==> config.mk <==
export PLATFORM = asap7
export DESIGN_NAME = ag_video_timing
export DESIGN_NICKNAME = d
export VERILOG_FILES = /design/src/rtl/ag_video_pkg.sv /design/src/rtl/ag_sync_counter.sv /design/src/rtl/ag_video_timing.sv
export SDC_FILE = /design/constraint.sdc
export NUM_CORES = 1
export LEC_CHECK = 0
export BUFFER_PORTS_ARGS = -buffer_cell BUFx3_ASAP7_75t_R
export CELL_PAD_IN_SITES_DETAIL_PLACEMENT = 0
export CELL_PAD_IN_SITES_GLOBAL_PLACEMENT = 1
export CORE_UTILIZATION = 50
export CORNER = WC
export DETAILED_ROUTE_END_ITERATION = 8
export PLACE_DENSITY_LB_ADDON = 0.15
export SYNTH_ARGS = -nofsm -noshare
export SYNTH_HDL_FRONTEND = slang
export SYNTH_SLANG_ARGS = --single-unit
export TNS_END_PERCENT = 20
==> constraint.sdc <==
# times in ps, capacitances in fF
create_clock -name clk25 -period 710 [get_ports clk25]
set_input_delay 71 -clock clk25 [delete_from_list [all_inputs] [get_ports clk25]]
set_output_delay 71 -clock clk25 [all_outputs]
set_load 2 [all_outputs]
==> src/rtl/ag_video_pkg.sv <==
// Shared timing constants for the Agat VGA raster path (640x480@60 defaults).
package ag_video_pkg;

  localparam int DEF_H_VISIBLE    = 640;
  localparam int DEF_H_FRONT      = 16;
  localparam int DEF_H_SYNC       = 96;
  localparam int DEF_H_BACK       = 48;
  localparam int DEF_V_VISIBLE    = 480;
  localparam int DEF_V_FRONT      = 10;
  localparam int DEF_V_SYNC       = 2;
  localparam int DEF_V_BACK       = 33;
  localparam int DEF_FLASH_FRAMES = 12;

  localparam int H_TOTAL  = DEF_H_VISIBLE + DEF_H_FRONT + DEF_H_SYNC + DEF_H_BACK;
  localparam int V_TOTAL  = DEF_V_VISIBLE + DEF_V_FRONT + DEF_V_SYNC + DEF_V_BACK;
  localparam int HS_START = DEF_H_VISIBLE + DEF_H_FRONT;
  localparam int HS_END   = HS_START + DEF_H_SYNC;
  localparam int VS_START = DEF_V_VISIBLE + DEF_V_FRONT;
  localparam int VS_END   = VS_START + DEF_V_SYNC;

  localparam int HPOS_W = 10;
  localparam int VPOS_W = 9;

  function automatic bit timing_legal(input int h_total, input int v_total,
                                      input int v_visible, input int flash_frames);
    return (h_total <= 1024) && (v_total <= 1024) && (v_visible <= 512) &&
           (flash_frames >= 1) && (flash_frames <= 16);
  endfunction

endpackage

==> src/rtl/ag_sync_counter.sv <==
// Wrapping up-counter 0..MAX with a terminal-count flag; advances only when en is high.
module ag_sync_counter #(
  parameter int W   = 10,
  parameter int MAX = 799
) (
  input  logic         clk,
  input  logic         rst_n,
  input  logic         en,
  output logic [W-1:0] cnt,
  output logic         tc
);

  localparam logic [W-1:0] LAST = MAX[W-1:0];

  assign tc = (cnt == LAST);

  always_ff @(posedge clk) begin
    if (!rst_n) begin
      cnt <= '0;
    end else if (en) begin
      cnt <= tc ? '0 : cnt + 1'b1;
    end
  end

endmodule

==> src/rtl/ag_video_timing.sv <==
// VGA raster timing for the Agat video path: syncs, visible window, positions,
// line/frame strobes and the text flash phase, all registered off the raster counters.
module ag_video_timing
  import ag_video_pkg::*;
#(
  parameter int H_VISIBLE    = DEF_H_VISIBLE,
  parameter int H_FRONT      = DEF_H_FRONT,
  parameter int H_SYNC       = DEF_H_SYNC,
  parameter int H_BACK       = DEF_H_BACK,
  parameter int V_VISIBLE    = DEF_V_VISIBLE,
  parameter int V_FRONT      = DEF_V_FRONT,
  parameter int V_SYNC       = DEF_V_SYNC,
  parameter int V_BACK       = DEF_V_BACK,
  parameter bit HS_ACTIVE    = 1'b0,
  parameter bit VS_ACTIVE    = 1'b0,
  parameter int FLASH_FRAMES = DEF_FLASH_FRAMES
) (
  input  logic              clk25,
  input  logic              rst_n,
  output logic              hsync,
  output logic              vsync,
  output logic              video_on,
  output logic [HPOS_W-1:0] hpos,
  output logic [VPOS_W-1:0] vpos,
  output logic              line_start,
  output logic              frame_start,
  output logic              flash
);

  localparam int LINE_LEN    = H_VISIBLE + H_FRONT + H_SYNC + H_BACK;
  localparam int FRAME_LINES = V_VISIBLE + V_FRONT + V_SYNC + V_BACK;
  localparam int HSYNC_ON    = H_VISIBLE + H_FRONT;
  localparam int HSYNC_OFF   = HSYNC_ON + H_SYNC;
  localparam int VSYNC_ON    = V_VISIBLE + V_FRONT;
  localparam int VSYNC_OFF   = VSYNC_ON + V_SYNC;
  localparam logic [3:0] FC_RELOAD = 4'(FLASH_FRAMES - 1);

  if (!timing_legal(LINE_LEN, FRAME_LINES, V_VISIBLE, FLASH_FRAMES)) begin : g_bad_timing
    $error("ag_video_timing: illegal timing parameters");
  end

  logic [9:0] h_cnt;
  logic [9:0] v_cnt;
  logic       h_tc;
  logic       v_tc;
  logic       unused_frame_tc;
  logic [3:0] fc;

  ag_sync_counter #(.W(10), .MAX(LINE_LEN - 1)) u_hcnt (
    .clk   (clk25),
    .rst_n (rst_n),
    .en    (1'b1),
    .cnt   (h_cnt),
    .tc    (h_tc)
  );

  ag_sync_counter #(.W(10), .MAX(FRAME_LINES - 1)) u_vcnt (
    .clk   (clk25),
    .rst_n (rst_n),
    .en    (h_tc),
    .cnt   (v_cnt),
    .tc    (v_tc)
  );

  assign unused_frame_tc = v_tc;

  logic in_hs;
  logic in_vs;
  logic vis;
  logic sol;
  logic sof;

  assign in_hs = (int'(h_cnt) >= HSYNC_ON) && (int'(h_cnt) < HSYNC_OFF);
  assign in_vs = (int'(v_cnt) >= VSYNC_ON) && (int'(v_cnt) < VSYNC_OFF);
  assign vis   = (int'(h_cnt) < H_VISIBLE) && (int'(v_cnt) < V_VISIBLE);
  assign sol   = (h_cnt == '0);
  assign sof   = sol && (v_cnt == '0);

  // Decode stage: every output is a registered view of the current counter position.
  always_ff @(posedge clk25) begin
    if (!rst_n) begin
      hsync       <= ~HS_ACTIVE;
      vsync       <= ~VS_ACTIVE;
      video_on    <= 1'b0;
      hpos        <= '0;
      vpos        <= '0;
      line_start  <= 1'b0;
      frame_start <= 1'b0;
      flash       <= 1'b0;
      fc          <= '0;
    end else begin
      hsync       <= in_hs ? HS_ACTIVE : ~HS_ACTIVE;
      vsync       <= in_vs ? VS_ACTIVE : ~VS_ACTIVE;
      video_on    <= vis;
      hpos        <= vis ? h_cnt : '0;
      vpos        <= vis ? v_cnt[VPOS_W-1:0] : '0;
      line_start  <= sol;
      frame_start <= sof;
      // fc starts at 0 so the first frame after reset flips the phase at once.
      if (sof) begin
        if (fc == '0) begin
          fc    <= FC_RELOAD;
          flash <= ~flash;
        end else begin
          fc <= fc - 1'b1;
        end
      end
    end
  end

endmodule

==> results.json, run 1 <==
{
  "outcome": "finished, final reports clean",
  "irDropWorstVdd_v": 0.000759,
  "cts.htree.levels": 2,
  "crit_required_ps": 769,
  "timing_max_transition_violations_final": 0,
  "dieArea_um2": 97.0,
  "netlist_area_um2": 30.8,
  "start_kind": "register",
  "core_area_um2": 58.8,
  "vias": 1842,
  "postCtsSetupRepairBufs": 0,
  "place_hpwl_um": 310,
  "relSlewSlack_pct": 43.9,
  "synth_area_per_cell_um2": 0.133,
  "worst-slew-pin-transition_ps": 179,
  "gr-total-overflow": 0,
  "drive_gt1_share_pct": 26.3,
  "grt_use_total_pct": 5.65,
  "synth_ff_type": "DFFHQNx1",
  "p_leak_uw": 0.445,
  "gp_congestion": 0.509,
  "fin_setup_tns_ps": 0,
  "finClkSkew_ps": 7.95,
  "grt_max_degree": 29,
  "cts.sink_count": 49,
  "area_growth_pct": 9.33,
  "clk_path_buf_depth": 2,
  "rows": 28,
  "syn_nets": 233,
  "clock_latency_ps": 82,
  "syn_inst": 231,
  "ctsRootBufferMaster": "BUFx2",
  "wl_um": 429,
  "fmax_mhz": 2190,
  "drtIter0Drc": 42,
  "num-nets-final": 250,
  "dr.pass1.iters": 2,
  "yosys.cell_types.count": 31,
  "yosys_warnings": 1,
  "total_power_uw": 109,
  "cts_tree": "done",
  "cp_max_fo": 12,
  "drc": 0,
  "hold_buffers": 0,
  "hold_violations": 0,
  "worstHoldPathType": "primary input to register",
  "setup_violations": 0,
  "crit_arrival_ps": 515,
  "cts_buffers": 5,
  "finalCoreUtilization_pct": 57.3,
  "cts_resized": 0,
  "diodes": 0,
  "powerDensity_nw_per_um2": 3240,
  "synth_seq_cells": 49,
  "clkSlewWorstSetupHoldPaths_ps": 60,
  "grt_pass1_wl_um": 713,
  "io_pins": 27,
  "vias_per_cell": 6.08,
  "start_util_pct": 52.4,
  "fin_crit_sh_pct": 64.2,
  "portBuffers": 26,
  "ant_nets": 0,
  "rsz0062_at_grt": "false",
  "synthArstFlopShare_pct": 0,
  "layout_commonest_cell": "DFFHQNx1",
  "critPathKind": "register to register",
  "die_y_um": 9.85,
  "die_w_um": 9.85,
  "crit_path_end_kind": "register",
  "layout_common_cells": "49 x DFFHQNx1, 38 x INVx1, 28 x AND3x1",
  "yosysSeqAreaShare_pct": 46.4,
  "first_global_vias": 1626,
  "fin_crit_ps": 456,
  "max-cap-violations": 0,
  "wl_per_cell_um": 1.42
}
==> metrics by stage <==
stage	hold slack [ps]	cell area, um^2	worst slack [ps]	std cells
floorplan	88.8	30.8	296	231
global placement	94.5	33.1	269	297
detailed placement	94.8	33.1	266	297
CTS	35.2	33.7	254	303
global route	30.6	33.7	235	303
finish	36.6	33.7	254	303
==> power by group <==
group / internal [uW] / leakage, uW / total (uW) / switching (uW)
logic: 6.45 / 0.307 / 12.4 / 5.60
registers: 66.6 / 0.128 / 68.3 / 1.61
clock network: 10.3 / 0.00896 / 28.5 / 18.2
total: 83.4 / 0.445 / 109 / 25.4
==> worst paths after layout <==
check / start / end / slack [ps] / cells after the start
worst min register to register: u_vcnt.cnt[4] / vpos[4] / 94 / 1
worst min-delay path: rst_n / fc[3] / 37 / 2
worst max-delay path: u_hcnt.cnt[0] / u_vcnt.cnt[0] / 254 / 4
worst max register to register: u_hcnt.cnt[0] / u_vcnt.cnt[0] / 254 / 4
==> Yosys cell counts (3+ instances only) <==
library cell / n / share of area (%)
BUFx6f: 3 / 1.4
OR5x1: 3 / 1.1
OR2x2: 4 / 1.1
NOR2x1: 18 / 5.1
BUFx4f: 4 / 1.5
AO21x1: 4 / 1.1
XOR2x2: 5 / 2.6
BUFx2: 7 / 1.7
NAND3x1: 5 / 2.6
NAND2x1: 7 / 2.0
AND2x2: 11 / 3.1
DFFHQNx1: 49 / 46
OAI21x1: 6 / 2.3
AND3x1: 28 / 8.0
OR4x1: 7 / 2.3
INVx1: 38 / 5.4
OR3x1: 9 / 2.6
BUFx3: 3 / 0.85
==> layout make-up <==
| type | count | area, um^2 |
|---|---|---|
| repair buffers | 27 | 2.35 |
| fillers | 315 | 25.1 |
| multi-input cells | 127 | 13.2 |
| clock buffers | 6 | 0.569 |
| flip-flops and latches | 49 | 14.3 |
| inverters | 38 | 1.66 |
| well taps | 56 | 1.63 |
==> critical path: stages, from the launching register on <==
cell,delay (ps)
DFFHQNx1,125
OR5x1,119
OR3x1,105
OR3x1,65
AOI21x1,18
==> flip-flops by register name, indices dropped and copies added (netlist names) <==
name	flops
vpos	9
frame_start	1
hsync	1
vsync	1
video_on	1
line_start	1
fc	4
flash	1
u_vcnt.cnt	10
u_hcnt.cnt	10
hpos	10
==> per-layer routing <==
metal	wire length [um]	vias up	track usage, %
M3	197	88	10.7
M1	-	781	-
M2	190	956	13.1
M7	0	-	0
M6	0	0	0
M5	10	0	1.78
M4	31	17	2.04
==> logic make-up (layout without fill, tap and decap cells) <==
| group | count (synthesis) | after routing | share of synthesized area, % |
|---|---|---|---|
| AO/OA/AOI/OAI | 19 | 19 | 7.62 |
| XOR/XNOR | 6 | 6 | 3.12 |
| buffers and inverters | 55 | 71 | 10.8 |
| flip-flops | 49 | 49 | 46.4 |
| AND/OR/NAND/NOR | 102 | 102 | 32.0 |
(Power assumes the default switching activity.)
==> inputs of run 2 (changes only) <==
--- a/config.mk
+++ b/config.mk
@@ -5,10 +5,11 @@
 export SDC_FILE = /design/constraint.sdc
 export NUM_CORES = 1
 export LEC_CHECK = 0
+export ABC_AREA = 1
 export BUFFER_PORTS_ARGS = -buffer_cell BUFx3_ASAP7_75t_R
 export CELL_PAD_IN_SITES_DETAIL_PLACEMENT = 0
 export CELL_PAD_IN_SITES_GLOBAL_PLACEMENT = 1
-export CORE_UTILIZATION = 50
+export CORE_UTILIZATION = 46
 export CORNER = WC
 export DETAILED_ROUTE_END_ITERATION = 8
 export PLACE_DENSITY_LB_ADDON = 0.15
==> constraint.sdc (replaced) <==
# times in ps, capacitances in fF
create_clock -name clk25 -period 465 [get_ports clk25]
set_input_delay 46.5 -clock clk25 [delete_from_list [all_inputs] [get_ports clk25]]
set_output_delay 46.5 -clock clk25 [all_outputs]
set_load 2 [all_outputs]
==> results.json, run 2 <==
{
  "fin_crit_ps": 415,
  "clkSlewWorstSetupHoldPaths_ps": 76,
  "dr.pass1.iters": 2,
  "drive_gt1_share_pct": 27.7,
  "routed-wl-m4_um": 35,
  "clk_path_buf_depth": 2,
  "synth_seq_cells": 49,
  "synth_ff_type": "DFFHQNx1",
  "min_path_cells": 5,
  "gp_congestion": 0.524,
  "netlist_top_cells_area": "DFFHQNx1 42%, NAND2x1 7.4%, INVx1 7.0%, AND2x2 6.7%, NOR2x1 6.7%",
  "fin_setup_tns_ps": 0,
  "synth_commonest_cells": "55 x INVx1, 49 x DFFHQNx1, 29 x NAND2x1",
  "synth_area_per_cell_um2": 0.124,
  "die_y_um": 10.6,
  "cts_resized": 0,
  "yosys.area.top_type": "DFFHQNx1",
  "netlist_area_um2": 34.1,
  "synth_fa_ha_area_share_pct": 0,
  "ant_nets": 0,
  "area_growth_pct": 15.0,
  "clock_latency_ps": 89,
  "critPathKind": "register to register",
  "wl_um": 541,
  "grt_max_degree": 18,
  "drtIter0Drc": 41,
  "dieArea_um2": 113,
  "m2_length_um": 247,
  "multi_input_area_um2": 16.9,
  "reg.largest.list": "hpos: 10 flops, u_hcnt.cnt: 10 flops, u_vcnt.cnt: 10 flops",
  "p_leak_uw": 0.520,
  "rows": 31,
  "grt_pass1_wl_um": 913,
  "die_w_um": 10.6,
  "start_kind": "register",
  "setup_violations": 0,
  "crit_required_ps": 532,
  "dp_slack_ps": 63.6,
  "rsz0062_at_grt": "false",
  "portBuffers": 26,
  "wl_per_cell_um": 1.45,
  "r2r_cells": 5,
  "worst-slew-pin-transition_ps": 144,
  "hold_end": "u_vcnt.cnt[1]",
  "yosys.cell_types.count": 24,
  "crit_arrival_ps": 483,
  "io_pins": 27,
  "r2r-end": "u_hcnt.cnt[3]",
  "synth.most_common_cell": "INVx1",
  "synth_top_area_share_pct": 41.8,
  "start_util_pct": 47.5,
  "worstHoldPathType": "primary input to register",
  "vias_per_cell": 5.50,
  "yosys_warnings": 1,
  "cp_max_fo": 9,
  "postCtsSetupRepairBufs": 0,
  "powerDensity_nw_per_um2": 4820,
  "irDropWorstVdd_v": 0.00149,
  "synth_simple_gate_area_share_pct": 33.6,
  "layout_commonest_cell": "INVx1",
  "outcome": "finished, final reports clean",
  "drc": 0,
  "fin_crit_sh_pct": 89.3,
  "place_hpwl_um": 421,
  "cts_tree": "done",
  "yosysSeqAreaShare_pct": 41.8,
  "rrSetupSlack_ps": 50,
  "diodes": 0,
  "relSlewSlack_pct": 55.0,
  "num-nets-final": 311,
  "grt_use_total_pct": 6.35,
  "cts_buffers": 5,
  "syn_inst": 276,
  "synth-compound-area-share_pct": 12.7,
  "crit_path_end_kind": "register",
  "cts.htree.levels": 2,
  "finClkSkew_ps": 10.1,
  "vias": 2047,
  "gr-total-overflow": 0,
  "first_global_vias": 1915,
  "synth_comb_area_leader": "simple AND/OR/NAND/NOR gates",
  "rr_startpoint": "u_hcnt.cnt[0]",
  "m3_length_um": 241,
  "ctsRootBufferMaster": "BUFx2",
  "hold_violations": 0,
  "synthArstFlopShare_pct": 0,
  "core_area_um2": 71.9,
  "cts.sink_count": 49,
  "setup_ws_ps": 49.9,
  "nFillCells": 415,
  "layout_common_cells": "55 x INVx1, 49 x DFFHQNx1, 29 x NAND2x1",
  "fmax_mhz": 2410,
  "min_from": "rst_n",
  "max-cap-violations": 0,
  "synth-xor-area-share_pct": 3.29,
  "regArea_um2": 14.3,
  "instances_no_fill": 372,
  "holdWs_ps": 30.7,
  "numPlacedInstances": 361,
  "syn_nets": 278,
  "timing_max_transition_violations_final": 0
}
run 2: cell types whose count changed after synthesis, sizes merged, moves of 3 or more:
cell | previous run | this run
AOI21 | 2 | 19
AO21 | 4 | 10
BUF | 17 | 5
NAND2 | 7 | 30
OR4 | 9 | 2
OR3 | 9 | 6
OR5 | 5 | 0
AND3 | 28 | 11
INV | 38 | 57
NOR2 | 18 | 31
AND2 | 11 | 26
OR2 | 4 | 1
run 2: timing repair:
item / 4_1_cts / 5_1_grt
setup endpoints to repair: 0 / 0
endpoints found under the hold margin: 6 / 1
hold buffers: 2 / 1
run 2: power by group:
part	switching, uW	internal (uW)
combinational	12.2	8.96
clock	34.6	28.5
sequential	2.38	102
total	49.2	139
run 2: layout make-up:
| cell class | count | area share (%) |
|---|---|---|
| inverters | 57 | 6.50 |
| clock buffers | 6 | 2.04 |
| repair buffers | 31 | 6.76 |
| clock inverters | 2 | 0.594 |
| flip-flops and latches | 49 | 36.4 |
| multi-input cells | 165 | 43.1 |
| well taps | 62 | 4.60 |
run 2: critical path: stages (launching register included):
cell and delay [ps]:
DFFHQNx1 116, NOR2x2 47, NAND2x2 39, NOR2x2 39, AOI21x1 80, AND3x2 69
run 2: metal layers:
metal	vias to the layer above	track usage [%]	share of wire (%)
M5	0	1.96	3.0
M7	-	0	0
M3	63	11.4	45
M4	17	2.14	6.5
M1	904	-	-
M6	0	0	0
M2	1063	15.5	46
run 2: how the worst max path moves through the flow:
stage | from | endpoint | cells past startpoint
global route | u_hcnt.cnt[2] | u_hcnt.cnt[9] | 6
CTS | u_hcnt.cnt[0] | u_hcnt.cnt[3] | 5
finish | u_hcnt.cnt[0] | u_hcnt.cnt[3] | 5
floorplan | u_hcnt.cnt[2] | u_hcnt.cnt[3] | 5
global placement | u_hcnt.cnt[0] | u_hcnt.cnt[3] | 5
detailed placement | u_hcnt.cnt[0] | u_hcnt.cnt[3] | 5
run 2: cells by family after synthesis:
logic type	after synthesis
simple gates	118
flops	49
buf+inv	62
xor+xnor	7
compound gates	40
run 2: metrics by stage:
stage / area (um^2) / power [uW] / util, %
2_1_floorplan: 34.1 / 126 / -
3_3_place_gp: 38.0 / 130 / 52.9
3_5_place_dp: 38.0 / 130 / 52.9
4_1_cts: 39.2 / 191 / 54.5
5_1_grt: 39.3 / 195 / 54.6
6_report: 39.3 / 189 / 54.6
==> inputs of run 3 (changes only) <==
--- a/config.mk
+++ b/config.mk
@@ -9,7 +9,7 @@
 export BUFFER_PORTS_ARGS = -buffer_cell BUFx3_ASAP7_75t_R
 export CELL_PAD_IN_SITES_DETAIL_PLACEMENT = 0
 export CELL_PAD_IN_SITES_GLOBAL_PLACEMENT = 1
-export CORE_UTILIZATION = 46
+export CORE_UTILIZATION = 45
 export CORNER = WC
 export DETAILED_ROUTE_END_ITERATION = 8
 export PLACE_DENSITY_LB_ADDON = 0.15
==> constraint.sdc (replaced) <==
# times in ps, capacitances in fF
create_clock -name clk25 -period 494 [get_ports clk25]
set_input_delay 49.4 -clock clk25 [delete_from_list [all_inputs] [get_ports clk25]]
set_output_delay 49.4 -clock clk25 [all_outputs]
set_load 2 [all_outputs]
==> results.json, run 3 (synthesis results as in run 2) <==
{
  "clock_latency_ps": 89,
  "setup_ws_ps": 78.5,
  "cts.htree.levels": 2,
  "clk_path_buf_depth": 2,
  "cts_resized": 0,
  "seq_power_share_pct": 55.2,
  "powerDensity_nw_per_um2": 4500,
  "holdWs_ps": 6.47,
  "p_sw_uw": 46.3,
  "rr_startpoint": "u_hcnt.cnt[0]",
  "num-nets-final": 312,
  "postCtsSetupRepairBufs": 0,
  "max_stage_delay_ps": 116,
  "worst-slew-pin-transition_ps": 146,
  "hold_violations": 0,
  "layout_commonest_cell": "INVx1",
  "gr-total-overflow": 0,
  "nFillCells": 424,
  "grt_pass1_wl_um": 858,
  "crit_top_cell": "NOR2x2",
  "cts.sink_count": 49,
  "wl_per_cell_um": 1.40,
  "internal-power_uw": 131,
  "hold_buffers": 1,
  "start_util_pct": 47.2,
  "drive_gt1_share_pct": 28.0,
  "finClkSkew_ps": 11.6,
  "relSlewSlack_pct": 54.5,
  "vias_per_cell": 5.32,
  "cp_max_fo": 9,
  "p_leak_uw": 0.523,
  "clkSlewWorstSetupHoldPaths_ps": 78,
  "fin_crit_ps": 415,
  "switching_share_pct": 26.0,
  "core_area_um2": 72.3,
  "path_cells": "NOR2x2 -> NAND2x2 -> NOR2x2 -> AOI21x1 -> AND3x2",
  "layout_common_cells": "55 x INVx1, 49 x DFFHQNx1, 29 x NAND2x1",
  "first_global_vias": 1874,
  "max-cap-violations": 0,
  "cts_buffers": 5,
  "drtIter0Drc": 24,
  "irDropWorstVdd_v": 0.00147,
  "place_hpwl_um": 410,
  "setup_violations": 0,
  "die_w_um": 10.7,
  "ant_nets": 0,
  "fin_crit_sh_pct": 84.1,
  "outcome": "finished, final reports clean",
  "area_growth_pct": 15.9,
  "cts_tree": "done",
  "dr.pass1.iters": 3,
  "gp_congestion": 0.501,
  "path_delay_family": "simple AND/OR/NAND/NOR gates",
  "timing_max_transition_violations_final": 0,
  "fin_setup_tns_ps": 0,
  "regArea_um2": 14.3,
  "grt_max_degree": 18,
  "diodes": 0,
  "die_y_um": 10.7,
  "multi_input_area_um2": 16.9,
  "crit_required_ps": 560,
  "rsz0062_at_grt": "false",
  "drc": 0,
  "cp_num_buf_inv": 0,
  "fmax_mhz": 2410,
  "portBuffers": 26,
  "rrSetupSlack_ps": 79,
  "io_pins": 27,
  "rows": 31,
  "pwr-share-clk_pct": 33.4,
  "vias": 1985,
  "start_kind": "register",
  "grt_use_total_pct": 5.94,
  "critPathKind": "register to register",
  "dieArea_um2": 115,
  "ctsRootBufferMaster": "BUFx2",
  "crit_arrival_ps": 482,
  "combinationalPowerShare_pct": 11.4,
  "slowest_stage": "DFFHQNx1",
  "crit_path_start": "u_hcnt.cnt[0]",
  "reg.largest.list": "hpos: 10 flops, u_hcnt.cnt: 10 flops, u_vcnt.cnt: 10 flops",
  "min_from": "rst_n",
  "crit_path_end_kind": "register",
  "worstHoldPathType": "primary input to register",
  "dp_slack_ps": 93.1,
  "wl_um": 521
}
## run 3: worst paths after layout
path / to / depth (start not counted)
setup reg to reg: u_hcnt.cnt[3] / 5
setup / recovery: u_hcnt.cnt[3] / 5
hold / removal: u_vcnt.cnt[1] / 4
hold reg to reg: vpos[7] / 2
## run 3: power by group through the flow
stage | clock network, uW | logic [uW] | registers (uW)
global route | 63.3 | 21.5 | 98.7
finish | 59.4 | 20.3 | 98.4
CTS | 60.6 | 20.6 | 98.4
floorplan | 0 | 16.9 | 102
detailed placement | 0 | 20.4 | 102
global placement | 0 | 20.3 | 102
## run 3: cell type report
cell class	instances	share of cell area, %
Sequential cell	49	36.1
Tap cell	62	4.57
Timing Repair Buffer	32	7.03
Clock inverter	2	1.07
Clock buffer	6	2.03
Multi-Input combinational cell	165	42.8
Inverter	57	6.45
## run 3: routing by layer
layer  global-route usage [%]  up-vias  wire, um
M1                          -      906         -
M2                       14.9     1008       247
M3                       10.4       57       228
M4                       2.20       14        31
M5                       1.58        0        14
M6                          0        0         0
M7                          0        -         0
## run 3: worst register-to-register path, delay by kind of cell (launching register included)
kind	cells	stage delay, ps
AND/OR/NAND/NOR	4	195
flip-flops	1	116
AO/OA/AOI/OAI	1	82
## run 3: through the flow
step / std cells / utilization, % / area (um^2) / power (uW)
floorplan: 276 / - / 34.1 / 119
global placement: 364 / 52.9 / 38.3 / 122
detailed placement: 364 / 52.9 / 38.3 / 123
CTS: 373 / 54.7 / 39.6 / 180
global route: 373 / 54.7 / 39.6 / 184
finish: 373 / 54.7 / 39.6 / 178
